===== src/rtl/axi4_lite_cmd_master_if.sv =====
// AXI4-Lite bus bundle shared by the command master and its slave.
// Parameters: ALEN byte address width, DLEN data width, SLEN strobe width
// (DLEN = 8*SLEN).
// Modports: M (master drives aw*, w*, ar*, bready, rready),
//           S (slave drives the ready/response side).
interface axi4_lite_if #(
  parameter int unsigned ALEN = 32,
  parameter int unsigned DLEN = 32,
  parameter int unsigned SLEN = DLEN / 8
);
  logic            awvalid;
  logic            awready;
  logic [ALEN-1:0] awaddr;
  logic            wvalid;
  logic            wready;
  logic [DLEN-1:0] wdata;
  logic [SLEN-1:0] wstrb;
  logic            bvalid;
  logic            bready;
  logic [1:0]      bresp;
  logic            arvalid;
  logic            arready;
  logic [ALEN-1:0] araddr;
  logic            rvalid;
  logic            rready;
  logic [DLEN-1:0] rdata;
  logic [1:0]      rresp;

  modport M (
    output awvalid, awaddr, wvalid, wdata, wstrb, bready, arvalid, araddr, rready,
    input  awready, wready, bvalid, bresp, arready, rvalid, rdata, rresp
  );

  modport S (
    input  awvalid, awaddr, wvalid, wdata, wstrb, bready, arvalid, araddr, rready,
    output awready, wready, bvalid, bresp, arready, rvalid, rdata, rresp
  );
endinterface


===== src/rtl/axi4_lite_cmd_master.sv =====
// Single-outstanding AXI4-Lite master: converts one-beat read/write commands
// into AXI4-Lite transactions and returns one response per command.
// Misaligned commands are answered locally with SLVERR and no bus activity.
// Ports:
//   clk, rstn                    clock, synchronous active-low reset
//   cmd_valid/cmd_ready          command handshake (ready only in IDLE)
//   cmd_we/addr/wdata/wstrb      command fields
//   rsp_valid/rsp_ready          response handshake
//   rsp_we/rsp_rdata/rsp_resp    response fields (held stable in RESP)
//   axi                          AXI4-Lite master modport
// ALEN/DLEN/SLEN must match the attached axi4_lite_if instance.
module axi4_lite_cmd_master #(
  parameter int unsigned ALEN = 32,
  parameter int unsigned DLEN = 32,
  parameter int unsigned SLEN = DLEN / 8
) (
  input  logic            clk,
  input  logic            rstn,
  input  logic            cmd_valid,
  output logic            cmd_ready,
  input  logic            cmd_we,
  input  logic [ALEN-1:0] cmd_addr,
  input  logic [DLEN-1:0] cmd_wdata,
  input  logic [SLEN-1:0] cmd_wstrb,
  output logic            rsp_valid,
  input  logic            rsp_ready,
  output logic            rsp_we,
  output logic [DLEN-1:0] rsp_rdata,
  output logic [1:0]      rsp_resp,
  axi4_lite_if.M          axi
);

  // Byte-offset bits below the bus word; a mask avoids a [-1:0] slice when SLEN=1.
  localparam logic [ALEN-1:0] ALIGN_MASK = ALEN'(SLEN - 1);

  typedef enum logic [1:0] {IDLE, WRITE, READ, RESP} state_t;

  state_t state, state_nxt;

  logic            aw_done, w_done, ar_done;
  logic [ALEN-1:0] addr_q;
  logic [DLEN-1:0] wdata_q;
  logic [SLEN-1:0] wstrb_q;

  logic cmd_hs, misaligned;
  logic aw_hs, w_hs, b_hs, ar_hs, r_hs, rsp_hs;

  assign cmd_hs     = cmd_valid & cmd_ready;
  assign misaligned = (cmd_addr & ALIGN_MASK) != '0;
  assign aw_hs      = axi.awvalid & axi.awready;
  assign w_hs       = axi.wvalid & axi.wready;
  assign b_hs       = axi.bvalid & axi.bready;
  assign ar_hs      = axi.arvalid & axi.arready;
  assign r_hs       = axi.rvalid & axi.rready;
  assign rsp_hs     = rsp_valid & rsp_ready;

  always_ff @(posedge clk) begin
    if (!rstn) state <= IDLE;
    else       state <= state_nxt;
  end

  always_comb begin
    state_nxt = state;
    unique case (state)
      IDLE: begin
        if (cmd_hs) begin
          if (misaligned)  state_nxt = RESP;
          else if (cmd_we) state_nxt = WRITE;
          else             state_nxt = READ;
        end
      end
      WRITE:   if (b_hs)   state_nxt = RESP;
      READ:    if (r_hs)   state_nxt = RESP;
      RESP:    if (rsp_hs) state_nxt = IDLE;
      default:             state_nxt = IDLE;
    endcase
  end

  // Valids are pure functions of state and done flags, so reset clears them
  // immediately and each one stays up until its own handshake.
  always_comb begin
    cmd_ready   = (state == IDLE);
    rsp_valid   = (state == RESP);
    axi.awvalid = (state == WRITE) && !aw_done;
    axi.wvalid  = (state == WRITE) && !w_done;
    axi.bready  = (state == WRITE);
    axi.arvalid = (state == READ) && !ar_done;
    axi.rready  = (state == READ);
    axi.awaddr  = addr_q;
    axi.araddr  = addr_q;
    axi.wdata   = wdata_q;
    axi.wstrb   = wstrb_q;
  end

  always_ff @(posedge clk) begin
    if (!rstn) begin
      aw_done   <= 1'b0;
      w_done    <= 1'b0;
      ar_done   <= 1'b0;
      addr_q    <= '0;
      wdata_q   <= '0;
      wstrb_q   <= '0;
      rsp_we    <= 1'b0;
      rsp_resp  <= 2'b00;
      rsp_rdata <= '0;
    end else begin
      if (cmd_hs) begin
        addr_q  <= cmd_addr;
        wdata_q <= cmd_wdata;
        wstrb_q <= cmd_wstrb;
        rsp_we  <= cmd_we;
        aw_done <= 1'b0;
        w_done  <= 1'b0;
        ar_done <= 1'b0;
        if (misaligned) begin
          rsp_resp  <= 2'b10;
          rsp_rdata <= '0;
        end
      end
      if (aw_hs) aw_done <= 1'b1;
      if (w_hs)  w_done  <= 1'b1;
      if (ar_hs) ar_done <= 1'b1;
      if (b_hs) begin
        rsp_resp  <= axi.bresp;
        rsp_rdata <= '0;
      end
      if (r_hs) begin
        rsp_resp  <= axi.rresp;
        rsp_rdata <= axi.rdata;
      end
    end
  end

endmodule


===== src/flat_wrapper.sv =====
// flat-port wrapper written by rule: the top's interface ports become plain ports
module axi4_lite_cmd_master_flat 
#(
  parameter int unsigned ALEN = 32,
  parameter int unsigned DLEN = 32,
  parameter int unsigned SLEN = DLEN / 8
)
  (clk, rstn, cmd_valid, cmd_ready, cmd_we, cmd_addr, cmd_wdata, cmd_wstrb, rsp_valid, rsp_ready, rsp_we, rsp_rdata, rsp_resp, axi_awvalid, axi_awaddr, axi_wvalid, axi_wdata, axi_wstrb, axi_bready, axi_arvalid, axi_araddr, axi_rready, axi_awready, axi_wready, axi_bvalid, axi_bresp, axi_arready, axi_rvalid, axi_rdata, axi_rresp);
  axi4_lite_if #(.ALEN(ALEN), .DLEN(DLEN), .SLEN(SLEN)) axi_i ();
  input  logic clk;
  input  logic rstn;
  input  logic cmd_valid;
  output logic cmd_ready;
  input  logic cmd_we;
  input  logic [ALEN-1:0] cmd_addr;
  input  logic [DLEN-1:0] cmd_wdata;
  input  logic [SLEN-1:0] cmd_wstrb;
  output logic rsp_valid;
  input  logic rsp_ready;
  output logic rsp_we;
  output logic [DLEN-1:0] rsp_rdata;
  output logic [1:0] rsp_resp;
  output wire logic [$bits(axi_i.awvalid)-1:0] axi_awvalid;
  output wire logic [$bits(axi_i.awaddr)-1:0] axi_awaddr;
  output wire logic [$bits(axi_i.wvalid)-1:0] axi_wvalid;
  output wire logic [$bits(axi_i.wdata)-1:0] axi_wdata;
  output wire logic [$bits(axi_i.wstrb)-1:0] axi_wstrb;
  output wire logic [$bits(axi_i.bready)-1:0] axi_bready;
  output wire logic [$bits(axi_i.arvalid)-1:0] axi_arvalid;
  output wire logic [$bits(axi_i.araddr)-1:0] axi_araddr;
  output wire logic [$bits(axi_i.rready)-1:0] axi_rready;
  input wire logic [$bits(axi_i.awready)-1:0] axi_awready;
  input wire logic [$bits(axi_i.wready)-1:0] axi_wready;
  input wire logic [$bits(axi_i.bvalid)-1:0] axi_bvalid;
  input wire logic [$bits(axi_i.bresp)-1:0] axi_bresp;
  input wire logic [$bits(axi_i.arready)-1:0] axi_arready;
  input wire logic [$bits(axi_i.rvalid)-1:0] axi_rvalid;
  input wire logic [$bits(axi_i.rdata)-1:0] axi_rdata;
  input wire logic [$bits(axi_i.rresp)-1:0] axi_rresp;
  assign axi_awvalid = axi_i.awvalid;
  assign axi_awaddr = axi_i.awaddr;
  assign axi_wvalid = axi_i.wvalid;
  assign axi_wdata = axi_i.wdata;
  assign axi_wstrb = axi_i.wstrb;
  assign axi_bready = axi_i.bready;
  assign axi_arvalid = axi_i.arvalid;
  assign axi_araddr = axi_i.araddr;
  assign axi_rready = axi_i.rready;
  assign axi_i.awready = axi_awready;
  assign axi_i.wready = axi_wready;
  assign axi_i.bvalid = axi_bvalid;
  assign axi_i.bresp = axi_bresp;
  assign axi_i.arready = axi_arready;
  assign axi_i.rvalid = axi_rvalid;
  assign axi_i.rdata = axi_rdata;
  assign axi_i.rresp = axi_rresp;
  axi4_lite_cmd_master #(.ALEN(ALEN), .DLEN(DLEN), .SLEN(SLEN)) u_core (.clk(clk), .rstn(rstn), .cmd_valid(cmd_valid), .cmd_ready(cmd_ready), .cmd_we(cmd_we), .cmd_addr(cmd_addr), .cmd_wdata(cmd_wdata), .cmd_wstrb(cmd_wstrb), .rsp_valid(rsp_valid), .rsp_ready(rsp_ready), .rsp_we(rsp_we), .rsp_rdata(rsp_rdata), .rsp_resp(rsp_resp), .axi(axi_i));
endmodule

===== config.mk =====
export PLATFORM = ihp-sg13g2
export DESIGN_NAME = axi4_lite_cmd_master_flat
export DESIGN_NICKNAME = d
export VERILOG_FILES = /design/src/rtl/axi4_lite_cmd_master_if.sv /design/src/rtl/axi4_lite_cmd_master.sv /design/src/flat_wrapper.sv
export SDC_FILE = /design/constraint.sdc
export NUM_CORES = 1
export LEC_CHECK = 0
export BUFFER_PORTS_ARGS = -buffer_cell sg13g2_buf_4
export CAP_MARGIN = 10
export CORE_MARGIN = 20
export CORE_UTILIZATION = 30
export CTS_CLUSTER_DIAMETER = 100
export CTS_CLUSTER_SIZE = 6
export DETAILED_ROUTE_END_ITERATION = 16
export SLEW_MARGIN = 0
export SYNTH_ARGS = -nofsm -noshare
export SYNTH_HDL_FRONTEND = slang
export SYNTH_SLANG_ARGS = --single-unit

===== constraint.sdc =====
create_clock -name clk -period 1.5 [get_ports clk]
set_input_delay 0.075 -clock clk [delete_from_list [all_inputs] [get_ports clk]]
set_output_delay 0.075 -clock clk [all_outputs]
set_load 0.01 [all_outputs]

* Word level (Yosys, flattened, before mapping)
Index checks and enable logic that the tools add are counted.
** Storage, ports and cells
- Output and inout port bits :: 142
- Bits in registers :: 108
- Input port bits :: 114
- Logic and storage cells :: 58
** Operators by class
- Reductions and logical operators :: 15
- Bitwise gates (word level) :: 7
- Multiplexer cells :: 19
- Eq/ne operators :: 7
** Operators by type and width (number)
- two-way mux 32 bit :: 4
- nonzero test 32 bit :: 1
- two-way mux 2 bit :: 10
- != test 2 bit, second input constant :: 4
- case mux 2 bit (4 select lines) :: 1
- AND 1 bit :: 7
- nonzero test 2 bit :: 3
- nonzero test 3 bit :: 2
- equality test 2 bit, second input constant :: 2
- two-way mux 1 bit :: 4
- AND reduction 4 bit :: 1
- logical AND 1 bit :: 3
- logical NOT 1 bit :: 3
- equality test 2 x 1 -> 1 bit, second input constant :: 1
- logical NOT 2 bit :: 1
- AND reduction 2 bit :: 1

* Longest topological paths before layout
Gate-level depths: netlist of run 1.
- Depth in word-level cells :: 5
- Gate-level depth with buffers :: 7

* Worst setup path after synthesis of run 1
OpenSTA, ideal clock, no wires.
- Path type :: flip-flop to flip-flop
- Start :: register u_core.state[0]
- End :: register u_core.rsp_rdata[0]
- Data required time :: 1.383 ns
- Slack :: 0.489 ns
- Arrival :: 0.895 ns
- Setup time :: 0.117 ns
- Buffers on the path :: 2
- Stages on the path, launching flop included :: 7
- Cell sequence :: dfrbpq_1 buf_8 nand3b_1 o21ai_1 nor3_2 buf_8 a21o_1
** On the way
- Cells in the longest elaborated chain, start to end :: 4
** RTL lines
- from (decl) :: RTL line axi4_lite_cmd_master.sv:38 : state_t state, state_nxt;
- from (signal assigned) :: RTL line axi4_lite_cmd_master.sv:59 : else state <= state_nxt;
- equality test 2 bit, or another cell as far along :: RTL line axi4_lite_cmd_master.sv:88 : axi.rready = (state == READ);
- AND 1 bit, on equally long branches :: RTL line axi4_lite_cmd_master.sv:54, axi4_lite_cmd_master.sv:48, axi4_lite_cmd_master.sv:52
- nonzero test 3 bit (no line) or two-way mux 32 bit (tied branches)
- AND reduction 2 bit (no line) or two-way mux 32 bit (tied branches)
- to (signal assigned) :: RTL line axi4_lite_cmd_master.sv:129 : rsp_rdata <= axi.rdata;
- to (decl) :: RTL line axi4_lite_cmd_master.sv:28 : output logic [DLEN-1:0] rsp_rdata,
Parallel ways exist; a longest one is shown, timed or not.
A chain may end at the register's enable or synchronous reset.

* Final worst setup path of run 1
- Start :: register u_core.state[1]
- End :: output axi_awvalid
** On the way
- Cells in the longest elaborated chain, start to end :: 2
** RTL lines
- equality test 2 x 1 -> 1 bit :: RTL line axi4_lite_cmd_master.sv:84 : axi.awvalid = (state == WRITE) && !aw_done;
- logical AND 1 bit :: RTL line axi4_lite_cmd_master.sv:84
- to (decl) :: RTL line flat_wrapper.sv:23 : output wire logic [$bits(axi_i.awvalid)-1:0] axi_awvalid;
No other way between the ends.

==> key figures, run 1 <==
Run status
  • Result of the run: finished, violations left
  • Failing checks: max-fanout violations

STA
  • Final Setup Violations: 0
  • Pins over their fanout limit: 1
  • Crit path time final: 1300 ps
  • Setup Total Neg Slack: 0 ps
  • Final critical-path setup slack: 203 ps
  • RSZ-0062 raised after global routing: no
  • Number of pins with negative max-slew slack in the final report: 0
  • Final clock skew: between 2 and 3 ps
  • Post-route fraction of the period consumed by the critical path: 86.5%
  • Worst-case headroom to the max-slew limit: 87.6%
  • Maximum operating frequency: between 700 and 800 MHz
  • Number of hold violations in the final report: 0
  • Worst slew pin tran: 310 ps

Global routing
  • Pin count of the biggest net entering global routing: 17
  • Leftover overflow at the end of global routing: 0
  • Vias in the first global route: 5116
  • Overall routing resource usage: 7.61%
  • Wire length of the first global-routing pass: 37.5 mm
  • Antenna violations before repair: 0

Clocking
  • Cell chosen for the clock root: sg13g2_buf_8
  • Clock-pin slew reported for the worst setup and hold paths after clock tree synthesis: 30 ps
  • CTS H-tree lvls: 4
  • CTS Buf Count: 17
  • Worst-Skew Late Latency: 300 ps
  • Post-CTS resize count: 0
  • CTS tree: built
  • Largest buffer count on any clock path: 2
  • Sinks on Clock Net: 108

Die
  • Placeable core region: between 0.02 and 0.03 sq mm
  • TAP cells: 0
  • Standard-cell rows: 44
  • # IOs: approximately 260
  • Initial cell density of the core: 30.7%
  • Die Outline Area: 0.0440 sq mm
  • Height of the die: between 200 and 250 microns
  • Horizontal die dimension: approximately 210 microns

Worst hold path
  • Worst hold start: axi_wready
  • Path class of the lowest-slack min-delay path: primary input to flip-flop

Drt
  • Mean routed wirelength per cell: between 20 and 30 microns
  • Final routed DRC violation total: 0
  • Metal4 routed wirelength: roughly 210 microns
  • Top routing layer in use: Metal4
  • Remaining antenna violation count: 0
  • Post-route Metal2 wirelength: roughly 14 mm
  • TritonRoute pass-1 iters: 4
  • Wire length on Metal3: 10.7 mm
  • Via count: between 4000 and 5000
  • Wirelength, routed: around 25 mm
  • Drt first-iter violations: 154
  • Detail-routed via count per cell: 4.84

Placement
  • Count of port buffers added during placement: roughly 260
  • Gpl congestion: 0.612
  • Worst setup slack before clock tree synthesis: 258 ps
  • Placed cell areas: between 0.01 and 0.015 sq mm
  • Number of placed cells counting well taps: 842
  • Placed wire-length estimate: 19.4 mm

Finish
  • Leading cell type in the layout, fill and taps excluded: sg13g2_buf_4
  • Fill cells: 1520
  • Share of cells above drive strength 1: 29.0%
  • Area overhead of the layout relative to synthesis: 78.1%
  • Final standard cell count with taps included and fillers excluded: just under 1000
  • Number of inserted diodes: 0
  • Utilization after layout: 54.7%
  • Commonest non-fill, non-tap cells in the layout: sg13g2_buf_4 (255), sg13g2_nand2_1 (144), sg13g2_dfrbpq_1 (108), sg13g2_tiehi (108), sg13g2_dlygate4sd3_1 (104)
  • Sequential cell area: ~0.0053 sq mm
  • Number of nets in the final layout: approximately 1100
  • Multi-input combinational cell area: around 0.0028 sq mm
  • Non-Filler Cell Area, Final: 0.0154 sq mm

Yosys
  • Most used flip-flop cell after synthesis: sg13g2_dfrbpq_1
  • Post-synthesis instance total: 494
  • Syn Std Cell Area: 0.00865 sq mm
  • Post-synthesis cell type with the largest combined area: sg13g2_dfrbpq_1
  • Flops & latches, synth: 108
  • Compound-gate portion of the synthesized area: approximately 13%
  • Dominant combinational cell family by area after synthesis: simple AND/OR/NAND/NOR gates
  • Mux share of post-synthesis cell area: 0%
  • Top-area cell type share of the netlist area: 61.2%
  • Unique cell type count in the Yosys netlist: 24
  • Simple-gate portion of the synthesized area: a little under a fifth
  • Sequential fraction of the synthesis area: 61.2%
  • Area contributors post-synth: sg13g2_dfrbpq_1 (61%), sg13g2_nand2_1 (12%), sg13g2_a21oi_1 (7.3%)
  • Synthesis warning total: 1
  • XOR/XNOR share of the synthesized area: 0%
  • Synthesized area per cell: approximately 18 sq um

Setup path
  • Data required time at the worst endpoint: 1420 ps
  • Critical path arrival: 1220 ps
  • CP Launch Type: flip-flop
  • Maximum fanout encountered on the critical timing path: 7
  • CP endpoint kind: output port
  • Start of the worst register-to-register path: u_core.state[0]$_SDFFE_PN0P_
  • Type of the setup path with the least slack: flip-flop to output port
  • Launching element of the worst setup path: u_core.state[1]$_SDFFE_PN0P_

Power and ir drop
  • Pwr/cell area: about 510 mW/mm^2
  • Leakage power total: 947 nW
  • Highest ir drop seen on vdd: just under 0.008 V

Run
  • Max-capacitance violation count: 0
## flip-flops by register name, indices dropped and copies added (netlist names), 2 cells and up
signal,cells
u_core.state,2
u_core.axi.araddr,32
u_core.rsp_resp,2
u_core.rsp_rdata,32
u_core.axi.wdata,32
u_core.axi.wstrb,4
## critical path, stage by stage, from the launching register on
cell and delay [ps]:
sg13g2_dfrbpq_1 220, sg13g2_buf_1 140, sg13g2_nor2b_1 270, sg13g2_nor2b_1 180, sg13g2_buf_4 110
## per-layer routing
metal	up-vias	GRT usage, %
Metal1	2493	-
Metal3	43	11.5
Metal4	0	0
Metal2	2140	19.9
Metal5	-	0
## what timing repair did
item                      CTS  global route
hold endpoints to repair  105             0
setup buffers               0             0
hold buffers              104             0
## final timing paths
| path | end | slack [ps] | cells past startpoint |
|---|---|---|---|
| hold reg to reg | u_core.rsp_resp[0]$_SDFFE_PN0P_ | 290 | 2 |
| setup reg to reg | u_core.axi.wdata[25]$_SDFFE_PN0P_ | 260 | 6 |
| setup / recovery | axi_awvalid | 200 | 4 |
| hold / removal | u_core.w_done$_SDFFE_PN0P_ | 30 | 4 |
## layout make-up
cell class	instances	share of cell area [%]
inverters	4	0.141
flip-flops and latches	108	34.3
repair buffers	409	37.5
tie cells	108	5.09
clock inverters	4	0.141
multi-input cells	317	17.9
clock buffers	17	4.86
## cell families (layout without fill, tap and decap cells)
group	Yosys count	in the layout
simple gates	204	204
compound gates	113	113
flops	108	108
buf+inv	68	434
other cells	1	108
## synth_stat cells (2+ instances only)
library cell and instances:
sg13g2_a221oi_1 2, sg13g2_a21o_1 33, sg13g2_and2_1 34, sg13g2_a21oi_1 70, sg13g2_o21ai_1 5, sg13g2_buf_1 52, sg13g2_nor2_1 5, sg13g2_nor2b_1 9
sg13g2_dfrbpq_1 108, sg13g2_nand2_1 144, sg13g2_or2_1 2, sg13g2_nor3_1 4, sg13g2_inv_1 4, sg13g2_buf_2 6, sg13g2_a22oi_1 3, sg13g2_buf_8 5
## per-stage QoR
stage          hold slack, ps  total power, mW
4_1_cts                  21.1             7.85
2_1_floorplan             161             4.64
3_5_place_dp              248             5.21
5_1_grt                  35.5             8.08
6_report                 34.2             7.79
3_3_place_gp              245             5.20
## report_power, final
| group | total, mW | internal [mW] | switching (mW) |
|---|---|---|---|
| combinational | 1.13 | 0.654 | 0.472 |
| sequential | 4.22 | 4.14 | 0.0830 |
| clock | 2.44 | 1.60 | 0.832 |
Power figures use the tool's default switching activity.
==> run 2: changes to the inputs <==
PLACE_DENSITY = 0.54   (was unset)
==> key figures, run 2 (synthesis gave the netlist of run 1 again) <==
Placement
  • Gpl congestion: 0.608
  • Placed cell areas: 0.0130 sq mm
  • Count of port buffers added during placement: 255
  • Placed wire-length estimate: 20.0 mm

Clocking
  • CTS Buf Count: 17
  • Worst-Skew Late Latency: 300 ps
  • Cell chosen for the clock root: sg13g2_buf_8
  • Clock-pin slew reported for the worst setup and hold paths after clock tree synthesis: 30 ps
  • CTS H-tree lvls: 4
  • Largest buffer count on any clock path: 2
  • CTS tree: built
  • Post-CTS Setup Repair Bufs: 0
  • Sinks on Clock Net: 108

Die
  • Horizontal die dimension: 210 microns
  • TAP cells: 0
  • Die Outline Area: 0.0440 sq mm
  • Height of the die: 210 microns
  • Initial cell density of the core: between 30 and 40%
  • Placeable core region: 0.0282 sq mm
  • # IOs: roughly 260
  • Standard-cell rows: between 40 and 50

Run status
  • Failing checks: max-fanout violations
  • Result of the run: finished, violations left

Drt
  • Detail-routed via count per cell: 4.73
  • Via count: between 4000 and 5000
  • Remaining antenna violation count: 0
  • TritonRoute pass-1 iters: 4
  • Final routed DRC violation total: 0
  • Drt first-iter violations: 141
  • Wirelength, routed: between 20 and 25 mm
  • Mean routed wirelength per cell: 25.8 microns

Worst hold path
  • Path class of the lowest-slack min-delay path: primary input to flip-flop
  • Worst hold start: axi_arready

STA
  • Worst slew pin tran: about 230 ps
  • Setup Total Neg Slack: 0 ps
  • Worst hold slack after final layout: 46.4 ps
  • Final clock skew: 3.32 ps
  • Crit path time final: 1280 ps
  • Worst-case headroom to the max-slew limit: between 90% and 100%
  • Post-route fraction of the period consumed by the critical path: 85.7%
  • Number of hold violations in the final report: 0
  • RSZ-0062 raised after global routing: no
  • Pins over their fanout limit: 1
  • Number of pins with negative max-slew slack in the final report: 0
  • Final Setup Violations: 0
  • Maximum operating frequency: 778 MHz

Global routing
  • Pin count of the biggest net entering global routing: 17
  • Antenna violations before repair: 0
  • Vias in the first global route: 5036
  • Overall routing resource usage: around 7.6%
  • Wire length of the first global-routing pass: 37.3 mm
  • Leftover overflow at the end of global routing: 0

Finish
  • Non-Filler Cell Area, Final: 0.0154 sq mm
  • Commonest non-fill, non-tap cells in the layout: sg13g2_buf_4 (255), sg13g2_nand2_1 (144), sg13g2_dfrbpq_1 (108), sg13g2_tiehi (108), sg13g2_dlygate4sd3_1 (104)
  • Share of cells above drive strength 1: 29.1%
  • Number of inserted diodes: 0
  • Number of nets in the final layout: 1079
  • Area overhead of the layout relative to synthesis: 78.5%
  • Leading cell type in the layout, fill and taps excluded: sg13g2_buf_4

Setup path
  • CP Launch Type: flip-flop
  • Launching element of the worst setup path: u_core.state[1]$_SDFFE_PN0P_
  • Type of the setup path with the least slack: flip-flop to flip-flop
  • Critical Path Max Stage Delay: 240 ps
  • Largest delay contributor family on the critical path: buffers and inverters
  • Maximum fanout encountered on the critical timing path: 8
  • Data required time at the worst endpoint: 1680 ps
  • Cell mode on critical path: sg13g2_buf_1
  • Ordered list of cells on the worst path: buf_1, o21ai_1, nor3_2, buf_8, buf_1, a21o_1
  • Standard cell with the maximum stage delay on the critical path: sg13g2_dfrbpq_1
  • Critical path arrival: roughly 1500 ps
  • Start of the worst register-to-register path: u_core.state[1]$_SDFFE_PN0P_
  • CP endpoint kind: flip-flop
  • CP Buf/Inv Count: 3

Run
  • Max-capacitance violation count: 0

Power and ir drop
  • Highest ir drop seen on vdd: ~0.0076 V
  • Pwr/cell area: ~500 mW/mm^2
  • Leakage power total: 940 nW
-- run 2: cell count changes in the layout (fill, tap and decap cells not counted) --
cell,before,now
sg13g2_buf_2,6,5
sg13g2_buf_1,44,43
sg13g2_buf_8,1,3
-- run 2: metrics by stage --
stage / cells / setup slack (ps) / power (mW) / utilization, %
after global placement: 842 / 263 / 5.22 / 46.0
after global routing: 967 / 58.8 / 8.06 / 54.8
after floorplan: 601 / 489 / 4.64 / -
after CTS: 966 / 160 / 7.86 / 54.7
after detailed placement: 842 / 213 / 5.22 / 46.0
final: 967 / 215 / 7.78 / 54.8
-- run 2: cell type report --
type / instances / area, sq um
fill: 1547 / 12700
timing repair buffer: 409 / 5800
sequential: 108 / 5290
multi-input combinational: 317 / 2760
tie: 108 / 784
clock buffer: 17 / 749
clock inverter: 4 / 21.8
inverter: 4 / 21.8
-- run 2: worst paths after layout --
check / end / slack, ps / cells past startpoint
worst max-delay path: u_core.rsp_rdata[25]$_SDFFE_PN0P_ / 220 / 6
worst min-delay path: u_core.ar_done$_SDFFE_PN0P_ / 50 / 4
worst max register to register: u_core.rsp_rdata[25]$_SDFFE_PN0P_ / 220 / 6
worst min register to register: u_core.rsp_resp[0]$_SDFFE_PN0P_ / 300 / 2
-- run 2: worst min-delay path, cell delays in order --
cell and delay (ps):
sg13g2_buf_4 50, sg13g2_nor2b_1 60, sg13g2_a22oi_1 70, sg13g2_nor2_1 40
-- run 2: timing repair --
action,4_1_cts,5_1_grt
hold buffers,103,1
setup endpoints to repair,0,0
gates resized for setup,0,0
hold endpoints to repair,104,1
-- run 2: per-layer routing --
layer / global-route usage [%] / routed length, microns / up-vias
Metal5: 0 / 0 / -
Metal4: 0.332 / 500 / 0
Metal3: 11.7 / 10800 / 46
Metal2: 19.2 / 13700 / 2024
Metal1: - / - / 2502
-- run 2: power by group --
| group | switching [mW] | internal, mW |
|---|---|---|
| registers | 0.0850 | 4.14 |
| logic | 0.469 | 0.664 |
| clock network | 0.823 | 1.60 |
==> run 3: changes to the inputs <==
GPL_TIMING_DRIVEN = 0   (was unset)
==> key figures, run 3 (synthesis gave the netlist of run 1 again) <==
Run status
  • Result of the run: finished, violations left
  • Failing checks: max-fanout violations

Clocking
  • Sinks on Clock Net: 108
  • CTS tree: built
  • CTS Buf Count: 17
  • CTS H-tree lvls: 4
  • Clock-pin slew reported for the worst setup and hold paths after clock tree synthesis: about 30 ps
  • Worst-Skew Late Latency: roughly 300 ps
  • Cell chosen for the clock root: sg13g2_buf_8
  • Largest buffer count on any clock path: 2

Setup path
  • CP Launch Type: flip-flop
  • Data required time at the worst endpoint: 1680 ps
  • Type of the setup path with the least slack: flip-flop to flip-flop
  • Critical Path Max Stage Delay: approximately 200 ps
  • CP endpoint kind: flip-flop
  • Cell mode on critical path: sg13g2_buf_8
  • Critical path arrival: approximately 1500 ps
  • Standard cell with the maximum stage delay on the critical path: sg13g2_dfrbpq_1
  • Ordered list of cells on the worst path: buf_8, buf_1, nand3b_1, o21ai_1, nor3_2, buf_8, buf_8, buf_2, a21o_1
  • Maximum fanout encountered on the critical timing path: 8
  • Reg2Reg Setup Slack: 140 ps

STA
  • Worst slew pin tran: 244 ps
  • Maximum operating frequency: 733 MHz
  • Number of pins with negative max-slew slack in the final report: 0
  • Post-route fraction of the period consumed by the critical path: 90.9%
  • Setup Total Neg Slack: 0 ps
  • Pins over their fanout limit: 1
  • Final Setup Violations: 0
  • Crit path time final: 1360 ps
  • Worst-case headroom to the max-slew limit: 90.3%
  • Number of hold violations in the final report: 0
  • Final clock skew: 2.19 ps
  • Worst hold slack after final layout: 24.9 ps

Drt
  • Detail-routed via count per cell: 4.74
  • TritonRoute pass-1 iters: 5
  • Via count: 4798
  • Final routed DRC violation total: 0
  • Remaining antenna violation count: 0
  • Drt first-iter violations: roughly 170
  • Mean routed wirelength per cell: 26.4 microns
  • Wirelength, routed: 26.7 mm

Placement
  • Count of port buffers added during placement: around 260
  • Placed wire-length estimate: 21.4 mm
  • Gpl congestion: 0.609
  • Placed cell areas: 0.0134 sq mm

Die
  • Standard-cell rows: 44
  • Placeable core region: 0.0282 sq mm
  • TAP cells: 0
  • # IOs: 256
  • Height of the die: 210 microns
  • Initial cell density of the core: 30.7%
  • Die Outline Area: roughly 0.044 sq mm
  • Horizontal die dimension: 210 microns

Finish
  • Utilization after layout: 56.2%
  • Fill cells: 1519
  • Non-Filler Cell Area, Final: 0.0159 sq mm
  • Multi-input combinational cell area: 0.00277 sq mm
  • Commonest non-fill, non-tap cells in the layout: sg13g2_buf_4 (256), sg13g2_nand2_1 (144), sg13g2_dfrbpq_1 (108), sg13g2_tiehi (108), sg13g2_dlygate4sd3_1 (103)
  • Area overhead of the layout relative to synthesis: 83.3%
  • Sequential cell area: approximately 0.0053 sq mm
  • Leading cell type in the layout, fill and taps excluded: sg13g2_buf_4
  • Share of cells above drive strength 1: 29.1%
  • Number of inserted diodes: 0
  • Number of nets in the final layout: 1125

Power and ir drop
  • Overall power after layout: 7.88 mW
  • Pwr/cell area: around 500 mW/mm^2
  • Leakage power total: 921 nW
  • Highest ir drop seen on vdd: 0.00777 V

Global routing
  • Overall routing resource usage: 8.26%
  • Vias in the first global route: 5256
  • Leftover overflow at the end of global routing: 0
  • Antenna violations before repair: 0
  • Pin count of the biggest net entering global routing: 17
  • Wire length of the first global-routing pass: between 40 and 50 mm

Run
  • Max-capacitance violation count: 0

Worst hold path
  • Path class of the lowest-slack min-delay path: primary input to flip-flop
==> run 3: cell count changes in the layout (fill, tap and decap cells not counted) <==
cell / previous run / this run
sg13g2_buf_8: 3 / 7
sg13g2_buf_2: 5 / 13
sg13g2_buf_4: 255 / 256
sg13g2_nor2_2: 1 / 2
sg13g2_dlygate4sd3_1: 104 / 103
sg13g2_nor2_1: 5 / 4
sg13g2_buf_1: 43 / 77
==> run 3: path summary, 6_finish.rpt <==
path | startpoint | end | depth (start not counted)
worst max-delay path | u_core.state[0]$_SDFFE_PN0P_ | u_core.rsp_rdata[29]$_SDFFE_PN0P_ | 9
worst min-delay path | axi_rvalid | u_core.state[0]$_SDFFE_PN0P_ | 3
worst max register to register | u_core.state[0]$_SDFFE_PN0P_ | u_core.rsp_rdata[29]$_SDFFE_PN0P_ | 9
worst min register to register | u_core.rsp_resp[0]$_SDFFE_PN0P_ | u_core.rsp_resp[0]$_SDFFE_PN0P_ | 2
==> run 3: worst max-delay path: cells and delay by family (launching register included) <==
family          cells  cell delay (ps)
flops               1              200
simple gates        2              270
compound gates      2              250
buf+inv             5              520
==> run 3: layer usage <==
metal / routed length, microns / GRT usage (%)
Metal5: 0 / 0
Metal4: 193 / 0
Metal3: 11200 / 12.4
Metal2: 15300 / 21.7
==> run 3: through the flow <==
step | setup slack [ps] | instances
after floorplan | 489 | 601
after global placement | 332 | 856
after detailed placement | -65.0 | 887
after CTS | 6.76 | 1012
after global routing | -12.0 | 1013
final | 136 | 1013
==> run 3: power breakdown <==
part	switching, mW	internal, mW
Sequential	0.0791	4.14
Combinational	0.511	0.717
Clock	0.829	1.60
Total	1.42	6.46
==> run 3: cell type report <==
class,instances,area share (%)
Multi-Input combinational cell,317,17.5
Inverter,4,0.137
Buffer,64,3.56
Tie cell,108,4.95
Clock buffer,17,4.73
Timing Repair Buffer,391,35.7
Clock inverter,4,0.137
Sequential cell,108,33.4
==> run 3: repair_timing <==
| item | in CTS | in global routing |
|---|---|---|
| gates resized for setup | 1 | 7 |
| hold buffers | 103 | 0 |
| setup endpoints to repair | 29 | 50 |
| pin swaps | 1 | 0 |
| setup buffers | 1 | 1 |
| hold endpoints to repair | 105 | 0 |
